### config.mk
export PLATFORM = asap7
export DESIGN_NAME = matmul_sp_writeback
export DESIGN_NICKNAME = d
export VERILOG_FILES = /design/src/rtl/matmul_sp_writeback.sv
export SDC_FILE = /design/constraint.sdc
export NUM_CORES = 1
export LEC_CHECK = 0
export BUFFER_PORTS_ARGS = -buffer_cell BUFx4_ASAP7_75t_R
export CAP_MARGIN = 25
export CORE_UTILIZATION = 60
export CORNER = BC
export DETAILED_ROUTE_END_ITERATION = 16
export GPL_TIMING_DRIVEN = 0
export PLACE_DENSITY = 0.95
export SLEW_MARGIN = 20
export SYNTH_ARGS = -nofsm -noshare
export SYNTH_HDL_FRONTEND = slang
export SYNTH_SLANG_ARGS = --single-unit
### constraint.sdc
# times in ps, capacitances in fF
create_clock -name clk -period 400 [get_ports clk]
set_clock_uncertainty 5 [all_clocks]
set_input_delay 80 -clock clk [delete_from_list [all_inputs] [get_ports clk]]
set_output_delay 80 -clock clk [all_outputs]
set_load 2 [all_outputs]
### src/rtl/matmul_sp_writeback.sv
// Write-back stage for the systolic matmul array: captures the result matrix on
// the completion pulse and streams the R x C valid elements into a scratchpad slot.
module matmul_sp_writeback #(
    parameter int MAX_DIM     = 4,
    parameter int BUS_WIDTH   = 32,
    parameter int SP_NTARGETS = 4,
    localparam int DIM_W = $clog2(MAX_DIM),
    localparam int TGT_W = $clog2(SP_NTARGETS),
    localparam int SPA_W = $clog2(SP_NTARGETS*MAX_DIM*MAX_DIM)
) (
    input  logic                               clk,
    input  logic                               rst,
    input  logic                               start_i,
    input  logic [MAX_DIM*MAX_DIM*BUS_WIDTH-1:0] result_i,
    input  logic [DIM_W-1:0]                   rows_m1_i,
    input  logic [DIM_W-1:0]                   cols_m1_i,
    input  logic [TGT_W-1:0]                   sp_target_i,
    input  logic                               sp_ready_i,
    output logic                               sp_we_o,
    output logic [SPA_W-1:0]                   sp_addr_o,
    output logic [BUS_WIDTH-1:0]               sp_wdata_o,
    output logic                               busy_o,
    output logic                               done_o,
    output logic                               err_o
);

    typedef enum logic [1:0] {S_IDLE, S_WRITE, S_DONE} state_t;

    state_t               r_state;
    logic [BUS_WIDTH-1:0] r_elem [MAX_DIM*MAX_DIM];
    logic [DIM_W-1:0]     r_row;
    logic [DIM_W-1:0]     r_col;
    logic [DIM_W-1:0]     r_rows_m1;
    logic [DIM_W-1:0]     r_cols_m1;
    logic [TGT_W-1:0]     r_tgt;
    logic                 r_we;
    logic                 r_busy;
    logic                 r_done;
    logic                 r_err;
    logic [SPA_W-1:0]     r_addr;
    logic [BUS_WIDTH-1:0] r_wdata;

    logic                 w_col_wrap;
    logic                 w_last;
    logic [DIM_W-1:0]     w_next_row;
    logic [DIM_W-1:0]     w_next_col;

    always_comb begin
        w_col_wrap = (r_col == r_cols_m1);
        w_last     = w_col_wrap && (r_row == r_rows_m1);
        w_next_col = w_col_wrap ? '0 : r_col + 1'b1;
        w_next_row = w_col_wrap ? r_row + 1'b1 : r_row;
    end

    // Address/data are registered one step ahead so the port holds stable under backpressure.
    always_ff @(posedge clk) begin
        if (!rst) begin
            r_state   <= S_IDLE;
            r_row     <= '0;
            r_col     <= '0;
            r_rows_m1 <= '0;
            r_cols_m1 <= '0;
            r_tgt     <= '0;
            r_we      <= 1'b0;
            r_busy    <= 1'b0;
            r_done    <= 1'b0;
            r_err     <= 1'b0;
            r_addr    <= '0;
            r_wdata   <= '0;
            for (int unsigned i = 0; i < MAX_DIM*MAX_DIM; i++) begin
                r_elem[i] <= '0;
            end
        end else begin
            r_err  <= start_i && (r_state != S_IDLE);
            r_done <= 1'b0;
            case (r_state)
                S_IDLE: begin
                    if (start_i) begin
                        for (int unsigned i = 0; i < MAX_DIM*MAX_DIM; i++) begin
                            r_elem[i] <= result_i[i*BUS_WIDTH +: BUS_WIDTH];
                        end
                        r_rows_m1 <= rows_m1_i;
                        r_cols_m1 <= cols_m1_i;
                        r_tgt     <= sp_target_i;
                        r_row     <= '0;
                        r_col     <= '0;
                        r_we      <= 1'b1;
                        r_busy    <= 1'b1;
                        r_addr    <= {sp_target_i, {(2*DIM_W){1'b0}}};
                        r_wdata   <= result_i[BUS_WIDTH-1:0];
                        r_state   <= S_WRITE;
                    end
                end
                S_WRITE: begin
                    if (sp_ready_i) begin
                        if (w_last) begin
                            r_we    <= 1'b0;
                            r_busy  <= 1'b0;
                            r_addr  <= '0;
                            r_wdata <= '0;
                            r_done  <= 1'b1;
                            r_state <= S_DONE;
                        end else begin
                            r_row   <= w_next_row;
                            r_col   <= w_next_col;
                            r_addr  <= {r_tgt, w_next_row, w_next_col};
                            r_wdata <= r_elem[{w_next_row, w_next_col}];
                        end
                    end
                end
                S_DONE:  r_state <= S_IDLE;
                default: r_state <= S_IDLE;
            endcase
        end
    end

    assign sp_we_o    = r_we;
    assign sp_addr_o  = r_addr;
    assign sp_wdata_o = r_wdata;
    assign busy_o     = r_busy;
    assign done_o     = r_done;
    assign err_o      = r_err;

endmodule

==> results of run 1 <==
placed cells by master, fill, tap and decap left out, drive strengths merged, types with 6 or more instances in the layout:
master,n
AO211,65
NAND2,6
DFFHQN,565
OA211,69
BUF,832
AND2,13
INV,567
AND3,75
AO22,518
OAI22,8
AO32,56
OA21,40
OA31,32
XOR2,7
AO21,48
AO221,131
layer usage:
metal  vias to the layer above  GRT usage, %
M1                        9845             -
M2                       15300          42.2
M3                        3642          41.2
M4                         665          8.89
M5                          22          7.51
M6                           2             0
M7                           -             0
state kept, by name (all words and copies together), names as in the netlist:
name,cells
r_row,2
done_o,1
err_o,1
sp_wdata_o,32
r_tgt,2
r_state,2
sp_addr_o,6
r_col,2
r_cols_m1,2
busy_o,1
r_elem,512
r_rows_m1,2
cells in the mapped netlist, types with 13 or more instances:
| cell | count | area share, % |
|---|---|---|
| AND2x2 | 13 | 0.32 |
| AND3x1 | 75 | 1.9 |
| AO211x2 | 65 | 4.3 |
| AO21x1 | 48 | 1.2 |
| AO221x1 | 131 | 5.5 |
| AO22x1 | 518 | 19 |
| AO32x1 | 56 | 1.9 |
| BUFx2 | 208 | 4.3 |
| DFFHQNx1 | 565 | 47 |
| INVx1 | 564 | 7.0 |
| OA211x2 | 69 | 2.3 |
| OA21x2 | 40 | 1.2 |
| OA31x2 | 32 | 2.0 |
layout make-up:
cell class / instances / share of cell area, %
flip-flops and latches: 565 / 38.6
clock buffers: 46 / 2.91
clock inverters: 5 / 0.229
multi-input cells: 1083 / 33.8
repair buffers: 563 / 13.5
well taps: 178 / 1.22
plain buffers: 223 / 3.96
inverters: 564 / 5.78
cells by family after synthesis:
family,count (synthesis),share of synthesized area (%)
AOI/OAI and AO/OA,968,38.1
buffers and inverters,787,11.9
and+or+nand+nor,107,2.70
DFF,565,47.0
xor gates and xnor gates,8,0.366
per-stage QoR:
step	utilization, %	setup WS (ps)	instances	area (µm²)	hold slack, ps
after global placement	71.2	83.0	3176	413	39.7
after floorplan	-	145	2435	350	38.5
after CTS	73.5	119	3227	426	8.79
after detailed placement	71.2	80.5	3176	413	39.6
final	73.5	115	3227	426	6.50
after global routing	73.5	112	3227	426	5.68
where the power goes:
group	internal, µW	switching (µW)	total [µW]
Clock	891	773	1660
Combinational	523	552	1070
Sequential	2410	62.7	2470
Total	3820	1390	5210
final timing paths:
| path | slack (ps) | end | from |
|---|---|---|---|
| setup / recovery | 115 | sp_wdata_o[25] | r_cols_m1[1] |
| hold / removal | 7 | r_elem[14][3] | result_i[451] |
| setup reg to reg | 115 | sp_wdata_o[25] | r_cols_m1[1] |
| hold reg to reg | 40 | r_elem[2][31] | r_elem[2][31] |
==> metrics.txt, run 1 <==
status=complete, no violations; Total Power=around 5200 µW; critical path class=flip-flop to flip-flop; clock period minus worst slack=~280 ps; most common flop cell mapped by yosys=DFFHQNx1; Post-Syn Area=350 µm²; final slew viol count=0; Arrival @ worst endpoint=between 300 and 400 ps; clock-pin slew on the worst setup and hold paths=about 28 ps; fmax=between 3 and 4 GHz; CTS buffer count=28; synthesized area per cell=0.144 µm²; nets=about 3,600; CTS Buffer Depth=3; multi-input logic area=144 µm²; Routed Antenna Nets=0; Die W=between 20 and 30 µm; PortBufs=approximately 560; Seq/Total Area, Yosys=a little under half; WP buf/inv=3; area growth from synthesis to layout=21.7%; CP top delay family=compound AO/OA/AOI/OAI gates; TritonCTS clock tree=done; total core area=slightly below 600 µm²; synth unique cells=26; CTS root buf=BUFx8; Final Wtd Congestion=roughly 0.66; final setup fails=0; Setup TNS Final=0 ps; number of diodes=0; DR WL/cell=about 3.7 µm; CP max stage cell=DFFHQNx1; DRT iter0 DRCs=~800; Syn Inst Count=approximately 2,400; PostCTS Resize Cnt=0; grt ovf=0; HP Class=input pin to flip-flop; largest net degree at the start of global routing=28; peak supply drop=around 4800 µV; Leakage Power=~0.25 µW; routed via count=29,500; Top Ports=around 560; CP Launch Type=flip-flop; CTS sink cnt=565; fill cell count=2,271; syn_nets=roughly 3,000; delay of the slowest critical-path stage=approximately 55 ps; M2 WL=approximately 3200 µm; share of cells above drive strength 1=34.9%; H-tree depth=1; HPWL after DPL=about 9500 µm; slew margin rel.=approximately three quarters; Async SR Flop Fraction=0%; yosys warns=1; Initial DRT Pass Iterations=4; chip height=between 20 and 30 µm; Routed M3 length=approximately 5500 µm; vias in the first global route=roughly 26,000; final wirelength=~12,000 µm; CP required=around 460 ps; first-pass GRT wire length=16,600 µm; max cap viols=0; R2R depth=8; Post-CTS Hold Fix Bufs=0; Die ar.=approximately 700 µm²; via density per instance=around 9; routed wl M4=roughly 2400 µm; DRC Markers=0; Reg area=around 160 µm²; count of final hold-check violations=0; final period utilization=~71%; crit-path max FO=10; Seq cells post-synth=around 570; worst-margin pin slew=between 80 and 90 ps; # rows=89; Cell Pwr Density=approximately 12,000 nW/µm²; worst path cell trace=BUFx2 -> AND3x1 -> AO221x1 -> BUFx3 -> BUFx2 -> AO221x1 -> OA211x2 -> OA31x2; crit end category=flip-flop; Starting Density=60.4%; CP Depth=8; clock latency on the worst-skew pair=around 83 ps; Setup Fix Bufs, Post-CTS=0; Tot GR Track Use=20.3%; Worst Hold Depth=2; RSZ-0062 raised after global routing=false
(Power assumes the default switching activity.)
==> run 2, diff against run 1 <==
CORE_UTILIZATION = 56   (was 60)
PLACE_DENSITY = 0.94   (was 0.95)
clock period = 290 ps   (was 400 ps; I/O delays follow)
==> run 2 against run 1 <==
Net effect:
- the flow now finishes with violations (negative setup slack)
- via count increased by 15%
- non-clock buffer count increased by 628
- worst hold slack got worse by 5.5 ps
- global-route usage increased by 1.9 points
- sequential power increased by 38%
- wire length increased by 19%
- worst setup slack got worse by 120 ps
- die area increased by 6.6%
- sequential share of layout area decreased by 3.7 points
- design area increased by 11%
- first-iteration DRC count increased by 26%
- sequential cell count unchanged
- critical endpoint is now sp_wdata_o[24]
==> metrics.txt, run 2 (synthesis results as in run 1) <==
nets=4,178 (+18%); final setup fails=2 (+2); TritonCTS clock tree=done; H-tree depth=1 (unchanged); CP Launch Type=flip-flop; routed via count=33,800 (+15%); RSZ-0062 raised after global routing=false; Final Wtd Congestion=0.649 (-2.1%); Top Ports=564 (unchanged); DRT iter0 DRCs=1,004 (+26%); cell area after layout=472 µm² (+11%); slew margin rel.=75.5% (+0.64 points); Setup TNS Final=-2.82 ps (-2.82 ps); count of final hold-check violations=0 (unchanged); Starting Density=56.5% (-3.9 points); clock latency on the worst-skew pair=81 ps (-2 ps); CTS Buffer Depth=3 (unchanged); Initial DRT Pass Iterations=5 (+1); DRC Markers=0 (unchanged); Core Util, Final=76.1% (+2.6 points); Setup WS post-layout=-1.81 ps (-117 ps); grt ovf=0 (unchanged); fill cell count=2,073 (-8.7%); Die ar.=730 µm² (+6.6%); CTS sink cnt=565 (unchanged); failing checks=negative setup slack; Setup Fix Bufs, Post-CTS=0 (unchanged); Routed Antenna Nets=0 (unchanged); PortBufs=563 (unchanged); most frequent cells in the layout=839 x BUFx2, 564 x INVx1, 563 x DFFHQNx1, 563 x BUFx4, 518 x AO22x1; M2 WL=3650 µm (+13%); final wirelength=14,200 µm (+19%); pre-CTS WS=-10.5 ps (-91.0 ps); worst-margin pin slew=78.5 ps (-2.03 ps); max reg flops=512 (unchanged); Reg area=165 µm² (about the same); highest metal used=M7; crit end category=flip-flop; peak supply drop=7500 µV (+55%); CTS buffer count=28 (unchanged); CTS root buf=BUFx8; Cell Pwr Density=15,600 nW/µm² (+28%); DR WL/cell=3.69 µm (-0.73%); Routed M3 length=6700 µm (+22%); final slew viol count=0 (unchanged); placed instance area=413 µm² (about the same); Biggest register=r_elem; HPWL after DPL=9690 µm (+1.7%); share of cells above drive strength 1=46.1% (+11 points); clock period minus worst slack=292 ps (+6.98 ps); # rows=92 (+3.4%); Die W=27.0 µm (+3.2%); Leakage Power=0.272 µW (+11%); routed wl M4=2720 µm (+14%); Arrival @ worst endpoint=354 ps (+8 ps); first-pass GRT wire length=19,600 µm (+18%); most common cell after layout, fill and taps aside=BUFx2; total core area=620 µm² (+6.8%); clock-pin slew on the worst setup and hold paths=25 ps (-3 ps); status=complete, but fails checks; chip height=27.0 µm (+3.2%); HP Class=input pin to flip-flop; largest net degree at the start of global routing=28 (unchanged); vias in the first global route=30,900 (+17%); critical path class=flip-flop to flip-flop; number of diodes=0 (unchanged); crit-path max FO=10 (unchanged); multi-input logic area=144 µm² (unchanged); Tot GR Track Use=22.3% (+1.9 points); R2R Setup Slk=-2 ps (-117 ps); fmax=3.43 GHz (-2.4%); max cap viols=0 (unchanged); final period utilization=101% (+29 points); via density per instance=8.75 (-4.2%); area growth from synthesis to layout=34.6%; CP required=352 ps (-109 ps)
run 2: cell types whose count changed in the layout (fill, tap and decap cells not counted), sizes merged:
cell / delta
BUF: +624
CKINVDC: -1
INV: +5
run 2: layer usage:
layer	track usage, %	up-vias
M1	-	11100
M2	43.6	17200
M3	45.9	4530
M4	9.78	902
M5	9.86	32
M6	0	2
M7	0.0610	-
run 2: metrics by stage:
step	hold WS (ps)	std cells	total power, µW
2_1_floorplan	38.5	2435	4410
3_3_place_gp	39.7	3182	4920
6_report	1.04	3861	7380
5_1_grt	0.110	3861	7440
3_5_place_dp	39.6	3182	4950
4_1_cts	0.0234	3848	7240
run 2: what timing repair did:
action | 4_1_cts | 5_1_grt
hold buffers | 615 | 13
endpoints found under the hold margin | 520 | 13
gates resized for setup | 0 | 2
endpoints found under the setup margin | 0 | 3
run 2: final timing paths:
kind	startpoint	endpoint	depth (start not counted)
worst max-delay path	r_cols_m1[1]	sp_wdata_o[24]	8
worst min-delay path	result_i[371]	r_elem[11][19]	3
worst max register to register	r_cols_m1[1]	sp_wdata_o[24]	8
worst min register to register	r_elem[0][6]	r_elem[0][6]	2
run 2: final cells by class:
| cell class | instances | area share, % |
|---|---|---|
| Sequential cell | 565 | 34.9 |
| Timing Repair Buffer | 1191 | 21.9 |
| Clock buffer | 42 | 2.41 |
| Tap cell | 184 | 1.14 |
| Clock inverter | 9 | 0.254 |
| Buffer | 223 | 3.58 |
| Multi-Input combinational cell | 1083 | 30.6 |
| Inverter | 564 | 5.23 |
run 2: critical path, stage by stage (launching register included):
cell	delay, ps
DFFHQNx2	55
BUFx2	30
AND3x1	25
AO221x1	22
BUFx3	24
BUFx2	35
AO221x1	27
OA211x2	26
OA31x2	22
run 2: report_power, final:
group / internal [µW] / total [µW] / switching [µW]
clock network: 1130 / 2240 / 1110
registers: 3320 / 3410 / 96.3
logic: 862 / 1720 / 858
==> run 3, diff against run 2 <==
CORE_UTILIZATION = 50   (was 56)
PLACE_DENSITY = 0.87   (was 0.94)
SLEW_MARGIN = 15   (was 20)
==> run 3 against run 2 <==
Net effect:
- the run still ends with negative setup slack unresolved
- sequential power barely moved
- fmax is essentially flat
- wire length hardly changed
- sequential cell count stayed put
- core utilization fell by 6.3 points
- register-to-register slack about the same
- worst setup slack got worse by 0.26 ps
- non-clock buffer count rose by 127
- power grew 0.69%
- critical path type unchanged
- highest routed layer unchanged
==> metrics.txt, run 3 (synthesis results as in run 1) <==
nets=4,305 (+3.0%); final period utilization=101% (about the same); final slew viol count=0 (unchanged); CTS root buf=BUFx8; max reg flops=512 (unchanged); first-pass GRT wire length=19,200 µm (-2.1%); crit-path max FO=10 (unchanged); Leakage Power=0.277 µW (+2.1%); PortBufs=563 (unchanged); CTS sink cnt=565 (unchanged); fmax=3.42 GHz (about the same); Routed Antenna Nets=0 (unchanged); grt ovf=0 (unchanged); number of diodes=0 (unchanged); CTS buffer count=28 (unchanged); share of cells above drive strength 1=47.8% (+1.7 points); TritonCTS clock tree=done; WHS=1.79 ps (+0.752 ps); clock-pin slew on the worst setup and hold paths=16 ps (-9 ps); Initial DRT Pass Iterations=5 (unchanged); sink of the worst hold path=r_elem[3][2]; count of final hold-check violations=0 (unchanged); HPWL after DPL=9890 µm (+2.1%); total core area=692 µm² (+12%); Reg-to-Reg End=sp_wdata_o[26]; most common cell after layout, fill and taps aside=BUFx2; CP Launch Type=flip-flop; failing checks=negative setup slack; max cap viols=0 (unchanged); Arrival @ worst endpoint=354 ps (about the same); chip height=28.5 µm (+5.4%); M2 WL=3940 µm (+8.1%); routed wl M4=2460 µm (-9.5%); DR WL/cell=3.52 µm (-4.5%); Post-Place Cells=3,241 (+1.9%); Biggest register=r_elem; clock period minus worst slack=292 ps (+0.262 ps); largest net degree at the start of global routing=27 (-3.6%); Worst Min Path Start=result_i[98]; crit end category=flip-flop; Die ar.=811 µm² (+11%); peak supply drop=11,300 µV (+51%); clock latency on the worst-skew pair=83 ps (about the same); placed instance area=415 µm² (+0.42%); Starting Density=50.7% (-5.9 points); part of the power in registers=45.9% (-0.4 points); pre-CTS WS=-9.18 ps (+1.31 ps); CTS Buffer Depth=3 (unchanged); DRC Markers=0 (unchanged); RSZ-0062 raised after global routing=false; switch share=27.5% (-0.48 points); H-tree depth=1 (unchanged); area growth from synthesis to layout=37.8%; R2R Setup Slk=-2 ps (about the same); Top Ports=564 (unchanged); Die W=28.5 µm (+5.4%); status=complete, but fails checks; r2r startpoint=r_cols_m1[1]; P_int=5390 µW (+1.4%); Tot GR Track Use=19.8% (-2.4 points); # rows=97 (+5.4%); PostCTS Resize Cnt=0 (unchanged); cell area after layout=483 µm² (+2.4%); Worst Hold Depth=3 (unchanged); final setup fails=1 (-1); DRT iter0 DRCs=829 (-17%); CP required=352 ps (about the same); vias in the first global route=30,100 (-2.5%); worst-margin pin slew=84.0 ps (+5.52 ps); Comb power frac=23.5% (+0.2 points); Final Wtd Congestion=0.651 (+0.40%); R2R depth=8 (unchanged); via density per instance=8.34 (-4.7%); most frequent cells in the layout=967 x BUFx2, 565 x DFFHQNx1, 564 x INVx1; critical path class=flip-flop to flip-flop; final wirelength=14,200 µm (about the same); clock network fraction of design power=30.5% (about the same); slew margin rel.=73.7% (-1.7 points); Core Util, Final=69.8% (-6.3 points); routed via count=33,700 (-0.092%); Setup WS post-layout=-2.07 ps (-0.262 ps); P_sw=2040 µW (-1.0%); Routed M3 length=6830 µm (+2.0%); HP Class=input pin to flip-flop; Cell Pwr Density=15,400 nW/µm² (-1.7%); Layout Cells excl Fill=4,047 (+4.8%)
-- run 3: how the worst max path moves through the flow --
stage	slack (ps)	start	endpoint
6_report	-2	r_cols_m1[1]	sp_wdata_o[26]
5_1_grt	1	r_cols_m1[1]	sp_wdata_o[26]
4_1_cts	7	r_cols_m1[1]	sp_wdata_o[26]
3_5_place_dp	-9	start_i	r_elem[11][4]
3_3_place_gp	-7	start_i	r_elem[11][4]
2_1_floorplan	48	r_cols_m1[1]	sp_wdata_o[26]
-- run 3: worst max-delay path: stages (launching register included) --
cell and delay [ps]:
DFFHQNx1 53, BUFx2 31, AND3x1 25, AO221x1 21, BUFx3 24, BUFx2 34, AO221x1 34, OA211x2 24
OA31x2 19
-- run 3: layout make-up --
| type | count | area [µm²] |
|---|---|---|
| Inverter | 564 | 24.7 |
| Timing Repair Buffer | 1318 | 112 |
| Fill cell | 2482 | 209 |
| Sequential cell | 565 | 165 |
| Clock buffer | 44 | 11.9 |
| Tap cell | 243 | 7.09 |
| Clock inverter | 7 | 1.14 |
| Multi-Input combinational cell | 1083 | 144 |
| Buffer | 223 | 16.9 |
-- run 3: power by group through the flow --
stage	logic (µW)	clock network (µW)	registers [µW]
global route	1780	2300	3420
finish	1750	2270	3410
floorplan	915	0	3490
global placement	1420	0	3500
detailed placement	1450	0	3510
CTS	1650	2220	3410
-- run 3: routing by layer --
metal | global-route usage [%] | share of wire (%) | up-vias
M7 | 0.153 | 0.077 | -
M6 | 0 | 0.070 | 4
M5 | 7.66 | 6.9 | 16
M4 | 6.99 | 17 | 732
M3 | 41.3 | 48 | 4065
M2 | 40.8 | 28 | 17600
M1 | - | - | 11400
-- run 3: timing repair --
| action | CTS | global route |
|---|---|---|
| setup endpoints to repair | 0 | 0 |
| setup buffers | 0 | 0 |
| hold buffers | 659 | 96 |
| hold endpoints to repair | 520 | 96 |
-- run 3: per-stage QoR --
step	TNS (ps)	power (µW)
3_3_place_gp	-212	4930
6_report	-2.07	7430
5_1_grt	0	7500
3_5_place_dp	-420	4950
4_1_cts	0	7290
2_1_floorplan	0	4410
